### src/rtl/proc_cache_ctrl.sv
// Direct-mapped cache tag controller.
// Accepts one processor read or write at a time and looks up its tag.
// On a miss it fetches the block over the bus and writes the new tag into the tag array.
// Optional feature macro: CACHE_STATS_EN adds saturating hit/miss counters (hit_cnt, miss_cnt).
module proc_cache_ctrl #(
    parameter int ADDR_WID   = 32,
    parameter int TAG_MSB    = 31,
    parameter int TAG_LSB    = 20,
    parameter int INDEX_MSB  = 19,
    parameter int INDEX_LSB  = 2,
    parameter int OFFSET_MSB = 1,
    parameter int OFFSET_LSB = 0
) (
    input  logic                         clk,
    input  logic                         rst_n,
    input  logic                         cmd_rd,
    input  logic                         cmd_wr,
    input  logic [ADDR_WID-1:0]          address,
    output logic                         proc_stall,
    output logic                         proc_done,
    output logic                         hit,
    output logic                         cmd_err,
    output logic                         tag_arr_en,
    output logic                         tag_arr_we,
    output logic [INDEX_MSB-INDEX_LSB:0] tag_arr_index,
    output logic [TAG_MSB-TAG_LSB:0]     tag_arr_wtag,
    input  logic [TAG_MSB-TAG_LSB:0]     tag_arr_rtag,
    input  logic                         tag_arr_rvalid,
    output logic                         bus_req,
    output logic [ADDR_WID-1:0]          bus_addr,
    input  logic                         bus_gnt,
    input  logic                         bus_done
`ifdef CACHE_STATS_EN
    ,
    output logic [15:0]                  hit_cnt,
    output logic [15:0]                  miss_cnt
`endif
);

    localparam int TAG_W = TAG_MSB - TAG_LSB + 1;
    localparam int IDX_W = INDEX_MSB - INDEX_LSB + 1;

    localparam logic [2:0] IDLE     = 3'd0;
    localparam logic [2:0] LOOKUP   = 3'd1;
    localparam logic [2:0] BUS_REQ  = 3'd2;
    localparam logic [2:0] BUS_WAIT = 3'd3;
    localparam logic [2:0] FILL     = 3'd4;
    localparam logic [2:0] DONE     = 3'd5;

    logic [2:0]          state_q;
    logic [ADDR_WID-1:0] addr_q;
    logic [ADDR_WID-1:0] blk_addr;
    logic [ADDR_WID-1:0] bus_addr_q;
    logic [IDX_W-1:0]    index_q;
    logic [TAG_W-1:0]    wtag_q;
    logic                hit_q;
    logic                accept;
    logic                lookup_hit;

    // Exactly one command while idle starts a transaction; reset blocks acceptance so outputs stay zero.
    assign accept     = rst_n && (state_q == IDLE) && (cmd_rd ^ cmd_wr);
    assign lookup_hit = tag_arr_rvalid && (tag_arr_rtag == addr_q[TAG_MSB:TAG_LSB]);

    assign proc_stall    = (state_q != IDLE);
    assign proc_done     = (state_q == DONE);
    assign hit           = (state_q == DONE) && hit_q;
    assign cmd_err       = rst_n && (state_q == IDLE) && cmd_rd && cmd_wr;
    assign tag_arr_en    = accept;
    assign tag_arr_we    = (state_q == FILL);
    assign tag_arr_index = accept ? address[INDEX_MSB:INDEX_LSB] : index_q;
    assign tag_arr_wtag  = wtag_q;
    assign bus_req       = (state_q == BUS_REQ);
    assign bus_addr      = bus_addr_q;

    // Block-aligned form of the latched address, used for the refill request.
    always_comb begin
        blk_addr = addr_q;
        blk_addr[OFFSET_MSB:OFFSET_LSB] = '0;
    end

    // Transaction sequencer: lookup, optional bus refill and tag write, then a one-cycle completion.
    always_ff @(posedge clk or negedge rst_n) begin
        if (!rst_n) begin
            state_q    <= IDLE;
            addr_q     <= '0;
            bus_addr_q <= '0;
            index_q    <= '0;
            wtag_q     <= '0;
            hit_q      <= 1'b0;
        end else begin
            case (state_q)
                IDLE: begin
                    if (accept) begin
                        addr_q  <= address;
                        index_q <= address[INDEX_MSB:INDEX_LSB];
                        hit_q   <= 1'b0;
                        state_q <= LOOKUP;
                    end
                end
                LOOKUP: begin
                    hit_q <= lookup_hit;
                    if (lookup_hit) begin
                        state_q <= DONE;
                    end else begin
                        bus_addr_q <= blk_addr;
                        state_q    <= BUS_REQ;
                    end
                end
                BUS_REQ: begin
                    if (bus_gnt) begin
                        state_q <= BUS_WAIT;
                    end
                end
                BUS_WAIT: begin
                    if (bus_done) begin
                        index_q <= addr_q[INDEX_MSB:INDEX_LSB];
                        wtag_q  <= addr_q[TAG_MSB:TAG_LSB];
                        state_q <= FILL;
                    end
                end
                FILL: begin
                    state_q <= DONE;
                end
                DONE: begin
                    state_q <= IDLE;
                end
                default: begin
                    state_q <= IDLE;
                end
            endcase
        end
    end

`ifdef CACHE_STATS_EN
    // Count lookup outcomes, saturating so the counters never wrap back to zero.
    always_ff @(posedge clk or negedge rst_n) begin
        if (!rst_n) begin
            hit_cnt  <= '0;
            miss_cnt <= '0;
        end else if (state_q == LOOKUP) begin
            if (lookup_hit) begin
                if (hit_cnt != 16'hFFFF) begin
                    hit_cnt <= hit_cnt + 16'd1;
                end
            end else begin
                if (miss_cnt != 16'hFFFF) begin
                    miss_cnt <= miss_cnt + 16'd1;
                end
            end
        end
    end
`endif

endmodule

### config.mk
export PLATFORM = ihp-sg13g2
export DESIGN_NAME = proc_cache_ctrl
export DESIGN_NICKNAME = d
export VERILOG_FILES = /design/src/rtl/proc_cache_ctrl.sv
export SDC_FILE = /design/constraint.sdc
export NUM_CORES = 1
export LEC_CHECK = 0
export CORE_MARGIN = 20
export CORE_UTILIZATION = 55
export DETAILED_ROUTE_END_ITERATION = 16
export DONT_BUFFER_PORTS = 1
export PLACE_DENSITY = 0.77
export SYNTH_ARGS = -nofsm -noshare
export SYNTH_HDL_FRONTEND = slang
export SYNTH_SLANG_ARGS = --single-unit
### constraint.sdc
create_clock -name clk -period 0.96 [get_ports clk]
set_input_delay 0.096 -clock clk [delete_from_list [all_inputs] [get_ports clk]]
set_output_delay 0.096 -clock clk [all_outputs]
set_load 0.01 [all_outputs]
==> out/qor.yml, run 1 <==
yosys_warnings: 1
grt_overflow: 0
synthDistinctLibCells: 30
drc: 0
end_kind: "primary output"
synth_ff_type: "dfrbpq_1"
cts_hold_buf: 31
synth_compound_area_frac: 0.00474
via_per_inst: 6.04
rsz0062_at_grt: "true"
first_pass_iters: 4
area_delta_synth_final_pct: 28.8
worstPathArrival_ns: 1.28
cts.sinks: 94
power.leakage_nw: 322
clk_pin_slew_ns: 0.04
gp_congestion: 0.544
synth_cells: 323
insertion_delay_ns: 0.33
io_pins: 120
vdd_ir_drop_max_mv: 20.5
hold_class: "in -> async"
fin_nets: 482
start_util: 0.574
die_h_um: 158
rows: 30
layout.cells.most_common_list: "dfrbpq_1, mux2_1, nor2_1"
place_hpwl_um: 10500
drive_gt1_frac: 0.244
nFillCells: 490
vias: 2676
synth_comb_area_leader: "multiplexers"
cts_buffers: 17
drt_iter0_drc: 139
fin_skew_ns: 0.00528
n_tap_cell: 0
seq_area_mm2: 0.00461
fmax_ghz: 0.728
critPathMaxStageDelay_ns: 0.19
status: "finished, violations left"
finalHoldViolCount: 94
crit_chain: "buf_2, nor3_2, nand3_1, buf_8, inv_8, buf_8, buf_16, mux2_1"
violations: "hold timing, fanout limit, setup timing"
antenna_found_initial: 0
wl_metal2_um: 8520
power.density_mw_per_mm2: 1600
synth_area_mm2: 0.00765
grt_pass1_vias: 2951
post-route-period-util: 1.43
clk_path_buf_depth: 2
p_total_mw: 15.7
slew_violations: 0
setup_viol: 118
n_antenna_cell: 0
fin_hold_ws_ns: -0.132
cts_root_buf: "buf_4"
final_util: 0.739
chipWidth_um: 158
cts_tree: "built"
wl_per_cell_um: 33.6
fin_crit_ns: 1.37
crit_type: "reg -> out"
synth-xor-area-share: 0.0247
multi_input_area_mm2: 0.00289
wl_metal3_um: 6280
crit_slowest_cell: "mux2_1"
ys_seq_elements: 94
antenna_left: 0
grt_usage: 0.0822
setup_ws_ns: -0.413
synth_area_per_cell_um2: 23.7
start_kind: "flop"
max-cap-violations: 0
path_max_fanout: 6
io_buffers: 0
ys_seq_area_frac: 0.602
core_area_mm2: 0.0133
critPathRequiredTime_ns: 0.86
grt_pass1_wl_um: 22300
htreeDepth: 4
muxShareOfSynthArea: 0.214
metal4WireLength_um: 99
tightest_slew_ns: 0.187
synth-simple-area-share: 0.122
slew_headroom: 0.925
grt_max_degree: 97
crit_top_cell: "buf_8"
dieArea_mm2: 0.0250
drv_fanout: 1
mostFrequentLayoutCell: "dfrbpq_1"
wirelength_um: 14900
[synth_stat cells (all sizes together), types with 3 or more instances]
| cell type | instances | area, µm² |
|---|---|---|
| and2 | 4 | 36.3 |
| o21ai | 3 | 27.2 |
| nand3 | 3 | 27.2 |
| nor2b | 5 | 49.0 |
| nor2 | 57 | 414 |
| xor2 | 12 | 174 |
| mux2 | 90 | 1640 |
| nand2 | 3 | 25.4 |
| dfrbpq | 94 | 4600 |
| nor3 | 20 | 261 |
| buf | 18 | 234 |
[path summary, 6_finish.rpt]
kind / from / endpoint / slack, ns / cells after the start
setup / recovery: state_q[0] / tag_arr_index[11] / -0.41 / 8
hold / removal: rst_n / index_q[14] / -0.13 / 0
setup reg to reg: state_q[0] / index_q[1] / -0.39 / 12
hold reg to reg: index_q[7] / index_q[7] / 0.31 / 2
max in group asynchronous: rst_n / index_q[6] / 1.02 / 0
min in group clk: bus_gnt / state_q[0] / 0.03 / 3
[metrics by stage]
step	setup slack, ns	cell area, µm²	TNS [ns]	std cells	hold WS, ns
floorplan	-0.0783	7710	-2.31	324	0.193
CTS	-0.463	9620	-28.48	441	-0.107
global route	-0.506	9860	-40.17	443	-0.130
detailed placement	-0.288	8110	-16.10	362	0.225
global placement	-0.186	8110	-11.91	362	0.223
finish	-0.413	9860	-31.01	443	-0.132
[per-layer routing]
| layer | part of all wire | global-route usage | up-vias |
|---|---|---|---|
| Metal3 | 0.42 | 0.125 | 8 |
| Metal4 | 0.0066 | 0 | 0 |
| Metal5 | 0 | 0 | - |
| Metal1 | - | - | 1407 |
| Metal2 | 0.57 | 0.214 | 1261 |
[layout make-up]
cell class / count / area share
Inverter: 2 / 0.00294
Tie cell: 2 / 0.00147
Timing Repair Buffer: 106 / 0.184
Sequential cell: 94 / 0.468
Clock inverter: 2 / 0.00110
Multi-Input combinational cell: 208 / 0.294
Clock buffer: 29 / 0.0486
[sequential cells by signal, indices dropped and copies added, names as in the netlist]
signal and cells:
state_q 3, bus_addr 30, tag_arr_wtag 12, hit_q 1, index_q 18, addr_q 30
[critical path, delay by kind of cell (launching register included)]
kind	cells	cell delay, ns
DFF	1	0.18
and+or+nand+nor	2	0.22
buffers and inverters	5	0.36
muxes	1	0.19
[cells by family (layout without fill, tap and decap cells)]
logic type / Yosys count / in the layout
AO/OA/AOI/OAI: 4 / 4
other: 1 / 2
multiplexers: 90 / 90
AND/OR/NAND/NOR: 101 / 101
XOR/XNOR: 13 / 13
buffers and inverters: 20 / 139
flip-flops: 94 / 94
[report_power, final]
part	total (mW)	internal, mW	switching, mW
Sequential	9.02	7.96	1.06
Clock	2.37	1.40	0.971
Combinational	4.34	2.78	1.56
[repair_timing]
item / 4_1_cts / 5_1_grt
hold endpoints to repair: 144 / 68
setup buffers: 29 / 9
gates resized for setup: 46 / 34
pin swaps: 12 / 12
setup endpoints to repair: 115 / 119
(Power assumes the default switching activity.)
==> run 2, diff against run 1 <==
PLACE_DENSITY = 0.78   (was 0.77)
==> run 2 against run 1 <==
Net effect: the flow still finishes with violations (hold timing, fanout limit, setup timing); clock power is 2% higher; fmax is 0.62% lower; first-iteration DRC count is 51% higher; total power is 1.4% higher; final cell count is 1.1% higher; non-clock buffer count is 5 higher; count of clock-buffer cells in the layout stayed put; largest power group unchanged.
==> out/qor.yml, run 2 (synthesized netlist as in run 1, its figures left out) <==
status: "finished, violations left"  # unchanged
violations: "hold timing, fanout limit, setup timing"  # unchanged
fmax_ghz: 0.724  # was 0.728 GHz
cts_buffers: 17  # unchanged
io_buffers: 0  # unchanged
critPathRequiredTime_ns: 0.86  # about the same
tightest_slew_ns: 0.190  # was 0.187 ns
fin_area_mm2: 0.00999  # was 0.00986 mm²
cp_top_family: "buffers and inverters"  # unchanged
start_util: 0.574  # unchanged
critPathMaxStageDelay_ns: 0.19  # about the same
path_max_fanout: 6  # unchanged
first_pass_iters: 4  # unchanged
stdcell_count: 448  # was 443
n_tap_cell: 0  # unchanged
reg2reg_from: "state_q[0]"  # unchanged
post-place-cells: 364  # was 362
place_hpwl_um: 10300  # was 10500 µm
grt_overflow: 0  # unchanged
ff2ff_setup_slack_ns: -0.30  # was -0.39 ns
chipWidth_um: 158  # unchanged
via_per_inst: 6.12  # was 6.04
slew_headroom: 0.924  # was 0.925
path_buf_inv: 3  # was 5
power.leakage_nw: 318  # was 322 nW
rsz0062_at_grt: "true"  # unchanged
post-route-period-util: 1.44  # was 1.43
setup_ws_ns: -0.422  # was -0.413 ns
crit_slowest_cell: "mux2_1"  # unchanged
rows: 30  # unchanged
antenna_found_initial: 0  # unchanged
antenna_left: 0  # unchanged
insertion_delay_ns: 0.34  # was 0.33 ns
core_area_mm2: 0.0133  # unchanged
dieArea_mm2: 0.0250  # unchanged
clk_path_buf_depth: 2  # unchanged
r2r_end: "index_q[1]"  # unchanged
fin_nets: 487  # was 482
worstPathArrival_ns: 1.29  # was 1.28 ns
cts.sinks: 94  # unchanged
cts_root_buf: "buf_4"  # unchanged
startpoint: "state_q[0]"  # unchanged
drv_fanout: 1  # unchanged
start_kind: "flop"  # unchanged
wirelength_um: 15200  # was 14900 µm
grt_usage: 0.0842  # was 0.0822
mostFrequentLayoutCell: "dfrbpq_1"  # unchanged
pre_cts_ws_ns: -0.316  # was -0.288 ns
crit_end: "tag_arr_index[9]"  # was tag_arr_index[11]
cp_num_cells: 6  # was 8
finalHoldViolCount: 94  # unchanged
fin_crit_ns: 1.38  # was 1.37 ns
cts_hold_buf: 32  # was 31
end_kind: "primary output"  # unchanged
hold_class: "in -> async"  # unchanged
dpl-instance-area_mm2: 0.00818  # was 0.00811 mm²
clk_pin_slew_ns: 0.04  # about the same
slew_violations: 0  # unchanged
max-cap-violations: 0  # unchanged
drc: 0  # unchanged
cts_tree: "built"  # unchanged
vdd_ir_drop_max_mv: 14.5  # was 20.5 mV
io_pins: 120  # unchanged
wl_per_cell_um: 33.9  # was 33.6 µm
grt_pass1_vias: 3008  # was 2951
crit_chain: "buf_2, nor3_2, nand3_1, inv_4, buf_8, mux2_1"  # was buf_2, nor3_2, nand3_1, buf_8, inv_8, buf_8, buf_16, mux2_1
power.density_mw_per_mm2: 1600  # about the same
area_delta_synth_final_pct: 30.5  # was 28.8%
vias: 2742  # was 2676
htreeDepth: 4  # unchanged
layout.cells.most_common_list: "dfrbpq_1, mux2_1, buf_1"  # was dfrbpq_1, mux2_1, nor2_1
die_h_um: 158  # unchanged
drive_gt1_frac: 0.239  # was 0.244
fin_hold_ws_ns: -0.137  # was -0.132 ns
fin_skew_ns: 0.00778  # was 0.00528 ns
gp_congestion: 0.544  # about the same
drt_iter0_drc: 210  # was 139
crit_type: "reg -> out"  # unchanged
rr_worst_depth: 9  # was 12
grt_max_degree: 97  # unchanged
n_antenna_cell: 0  # unchanged
setup_viol: 118  # unchanged
final_util: 0.749  # was 0.739
grt_pass1_wl_um: 22600  # was 22300 µm
-- run 2: power by group --
part | internal, mW | total, mW | switching (mW)
registers | 7.96 | 9.03 | 1.07
logic | 2.90 | 4.52 | 1.62
clock network | 1.40 | 2.41 | 1.00
-- run 2: cell type report --
type / instances / area [µm²]
Fill cell: 474 / 3350
Clock buffer: 29 / 479
Sequential cell: 94 / 4610
Clock inverter: 2 / 10.9
Inverter: 2 / 21.8
Multi-Input combinational cell: 208 / 2900
Tie cell: 2 / 14.5
Timing Repair Buffer: 111 / 1950
-- run 2: repair_timing --
item                       CTS  global route
setup buffers               29             6
pin swaps                   17             6
hold endpoints to repair   144            94
setup endpoints to repair  115           119
gates resized for setup     60            16
-- run 2: worst min-delay path by stage --
stage                startpoint          end  slack [ns]  cells after the start
floorplan                 rst_n   addr_q[10]        0.19                      0
global placement    address[15]  index_q[13]        0.23                      2
detailed placement  address[27]   addr_q[27]        0.23                      1
CTS                       rst_n  index_q[14]       -0.12                      0
global route              rst_n  index_q[14]       -0.14                      0
finish                    rst_n  index_q[14]       -0.14                      0
-- run 2: per-stage QoR --
stage | power, mW | hold WS (ns) | setup TNS (ns)
2_1_floorplan | 11.3 | 0.193 | -2.31
3_3_place_gp | 12.4 | 0.226 | -15.53
3_5_place_dp | 12.5 | 0.227 | -17.92
4_1_cts | 15.8 | -0.122 | -30.44
5_1_grt | 16.7 | -0.143 | -38.15
6_report | 16.0 | -0.137 | -28.95
-- run 2: per-layer routing --
| metal | vias up | routed length, µm | global-route usage |
|---|---|---|---|
| Metal3 | 38 | 6240 | 0.125 |
| Metal5 | - | 0 | 0 |
| Metal4 | 0 | 266 | 0.000372 |
| Metal2 | 1282 | 8660 | 0.223 |
| Metal1 | 1422 | - | - |
==> run 3, diff against run 2 <==
ABC_AREA = 1   (was default)
CORE_UTILIZATION = 56   (was 55)
PLACE_DENSITY = 0.79   (was 0.78)
==> run 3 against run 2 <==
Net effect: the run still ends with hold timing, fanout limit, setup timing unresolved; largest power group unchanged; final cell count is 66% higher; count of clock-buffer cells in the layout grew 1; sequential power rose by 0.9%; die area grew 3.6%.
==> out/qor.yml, run 3 <==
status: "finished, violations left"  # unchanged
violations: "hold timing, fanout limit, setup timing"  # unchanged
via_per_inst: 6.37  # was 6.12
yosysMostFrequentCell: "nand2_1"  # was dfrbpq_1
io_pins: 120  # unchanged
synth-xor-area-share: 0.0195  # was 0.0247
ys_top_cells_by_count: "nand2_1, dfrbpq_1, o21ai_1, nand3_1"  # was dfrbpq_1, mux2_1, nor2_1, xor2_1, nor3_2
insertion_delay_ns: 0.34  # about the same
vdd_ir_drop_max_mv: 38.8  # was 14.5 mV
fin_crit_ns: 1.40  # was 1.38 ns
n_tap_cell: 0  # unchanged
crit_chain: "nor2_2, nand2_2, nor2b_2, buf_8, buf_16, nand3_1, buf_1, nand2_2, buf_8"  # was buf_2, nor3_2, nand3_1, inv_4, buf_8, mux2_1
synth_comb_area_leader: "simple AND/OR/NAND/NOR gates"  # was multiplexers
fin_hold_ws_ns: -0.141  # was -0.137 ns
clk_pin_slew_ns: 0.04  # about the same
grt_usage: 0.114  # was 0.0842
nFillCells: 430  # was 474
power.density_mw_per_mm2: 1620  # was 1600 mW/mm²
synth_largest_area_cell: "dfrbpq_1"  # unchanged
htreeDepth: 4  # unchanged
post-place-cells: 638  # was 364
rows: 31  # was 30
setup_ws_ns: -0.445  # was -0.422 ns
slew_violations: 0  # unchanged
ff2ff_setup_slack_ns: -0.40  # was -0.30 ns
pre_cts_ws_ns: -0.189  # was -0.316 ns
fin_skew_ns: 0.0101  # was 0.00778 ns
r2r_end: "addr_q[2]"  # was index_q[1]
ys_seq_elements: 94  # unchanged
antenna_found_initial: 0  # unchanged
rsz0062_at_grt: "true"  # unchanged
hold_class: "in -> async"  # unchanged
yosys_warnings: 1  # unchanged
end_kind: "primary output"  # unchanged
antenna_left: 0  # unchanged
synth_area_mm2: 0.00818  # was 0.00765 mm²
path_buf_inv: 4  # was 3
rr_worst_depth: 13  # was 9
crit_end: "tag_arr_index[0]"  # was tag_arr_index[9]
cts_root_buf: "buf_4"  # unchanged
drt_iter0_drc: 435  # was 210
wl_per_cell_um: 31.6  # was 33.9 µm
grt_pass1_vias: 4606  # was 3008
seq_area_mm2: 0.00462  # was 0.00461 mm²
io_buffers: 0  # unchanged
start_util: 0.579  # was 0.574
startpoint: "state_q[1]"  # was state_q[0]
synth_ff_type: "dfrbpq_1"  # unchanged
max-cap-violations: 0  # unchanged
grt_overflow: 0  # unchanged
cp_num_cells: 9  # was 6
stdcell_count: 743  # was 448
cts.sinks: 94  # unchanged
synth_area_leaders: "dfrbpq_1, nand2_1, o21ai_1"  # was dfrbpq_1, mux2_1, nor2_1
synthDistinctLibCells: 23  # was 30
first_pass_iters: 5  # was 4
crit_type: "reg -> out"  # unchanged
dpl-instance-area_mm2: 0.00929  # was 0.00818 mm²
muxShareOfSynthArea: 0  # was 0.214
clk_path_buf_depth: 2  # unchanged
cts_hold_buf: 28  # was 32
crit_slowest_cell: "dfrbpq_2"  # was mux2_1
final_util: 0.836  # was 0.749
n_antenna_cell: 0  # unchanged
die_h_um: 161  # was 158 µm
critPathMaxStageDelay_ns: 0.19  # about the same
multi_input_area_mm2: 0.00344  # was 0.00290 mm²
fin_area_mm2: 0.0118  # was 0.00999 mm²
synth_compound_area_frac: 0.0956  # was 0.00474
finalHoldViolCount: 95  # was 94
slew_headroom: 0.924  # about the same
ys_seq_area_frac: 0.563  # was 0.602
layout.cells.most_common_list: "buf_1, dfrbpq_1, nand2_1"  # was dfrbpq_1, mux2_1, buf_1
mostFrequentLayoutCell: "buf_1"  # was dfrbpq_1
post-route-period-util: 1.46  # was 1.44
tightest_slew_ns: 0.191  # was 0.190 ns
chipWidth_um: 161  # was 158 µm
synth_area_per_cell_um2: 15.3  # was 23.7 µm²
wirelength_um: 23500  # was 15200 µm
drc: 0  # unchanged
grt_pass1_wl_um: 33400  # was 22600 µm
power.leakage_nw: 281  # was 318 nW
dieArea_mm2: 0.0259  # was 0.0250 mm²
synth_top_area_share: 0.563  # was 0.602
fmax_ghz: 0.712  # was 0.724 GHz
fin_nets: 781  # was 487
grt_max_degree: 96  # was 97
cts_tree: "built"  # unchanged
drv_fanout: 1  # unchanged
vias: 4733  # was 2742
synth-simple-area-share: 0.255  # was 0.122
drive_gt1_frac: 0.320  # was 0.239
cts_buffers: 17  # unchanged
critPathRequiredTime_ns: 0.86  # about the same
path_max_fanout: 5  # was 6
area_delta_synth_final_pct: 44.4  # was 30.5%
cp_top_family: "buffers and inverters"  # unchanged
setup_viol: 117  # was 118
gp_congestion: 0.529  # was 0.544
place_hpwl_um: 14100  # was 10300 µm
reg2reg_from: "state_q[1]"  # was state_q[0]
worstPathArrival_ns: 1.31  # was 1.29 ns
synth_cells: 536  # was 323
start_kind: "flop"  # unchanged
core_area_mm2: 0.0141  # was 0.0133 mm²
-- run 3: cell count changes in the layout (fill, tap and decap cells not counted), moves of 7 or more --
cell and delta:
nand2_2 +76, nor2_1 -22, nor3_2 -14, inv_1 +40, buf_4 +7, mux2_1 -85
nand3_1 +48, buf_1 +42, buf_8 +21, o21ai_1 +66, a21oi_1 +9, buf_2 +29
nor2_2 +10, nand2_1 +78
-- run 3: power breakdown --
part / total, mW / internal [mW] / switching, mW
sequential: 9.11 / 7.95 / 1.16
clock: 2.49 / 1.42 / 1.07
combinational: 7.51 / 3.74 / 3.77
total: 19.1 / 13.1 / 6.00
-- run 3: layer usage --
layer	part of all wire	GRT usage	up-vias	wire, µm
Metal5	0	0	-	0
Metal4	0.086	0.00774	0	2030
Metal3	0.39	0.160	281	9260
Metal2	0.52	0.306	2260	12200
Metal1	-	-	2192	-
-- run 3: layout make-up --
class | count | area share
clock inverter | 2 | 0.000922
clock buffer | 30 | 0.0412
tie | 2 | 0.00123
inverter | 47 | 0.0249
timing repair buffer | 203 | 0.250
multi-input combinational | 365 | 0.291
sequential | 94 | 0.391
-- run 3: worst min-delay path by stage --
stage	from	endpoint	slack, ns	depth (start not counted)
after floorplan	rst_n	addr_q[10]	0.19	0
after global placement	address[24]	addr_q[24]	0.21	2
after detailed placement	address[20]	addr_q[20]	0.22	2
after CTS	rst_n	bus_addr[14]	-0.11	0
after global routing	rst_n	bus_addr[13]	-0.15	0
final	rst_n	bus_addr[14]	-0.14	0
-- run 3: through the flow --
stage	power [mW]	setup TNS, ns
2_1_floorplan	11.8	-1.08
3_3_place_gp	13.8	-8.99
3_5_place_dp	14.1	-11.80
4_1_cts	17.9	-13.98
5_1_grt	20.0	-28.26
6_report	19.1	-21.34
-- run 3: logic make-up after synthesis --
group | Yosys count
xor+xnor | 11
other cells | 1
compound gates | 86
buf+inv | 76
simple gates | 268
flops | 94
-- run 3: repair_timing --
action / 4_1_cts / 5_1_grt
endpoints found under the setup margin: 108 / 119
endpoints found under the hold margin: 125 / 94
pin swaps: 53 / 37
resized for setup: 139 / 77
setup buffers: 54 / 24
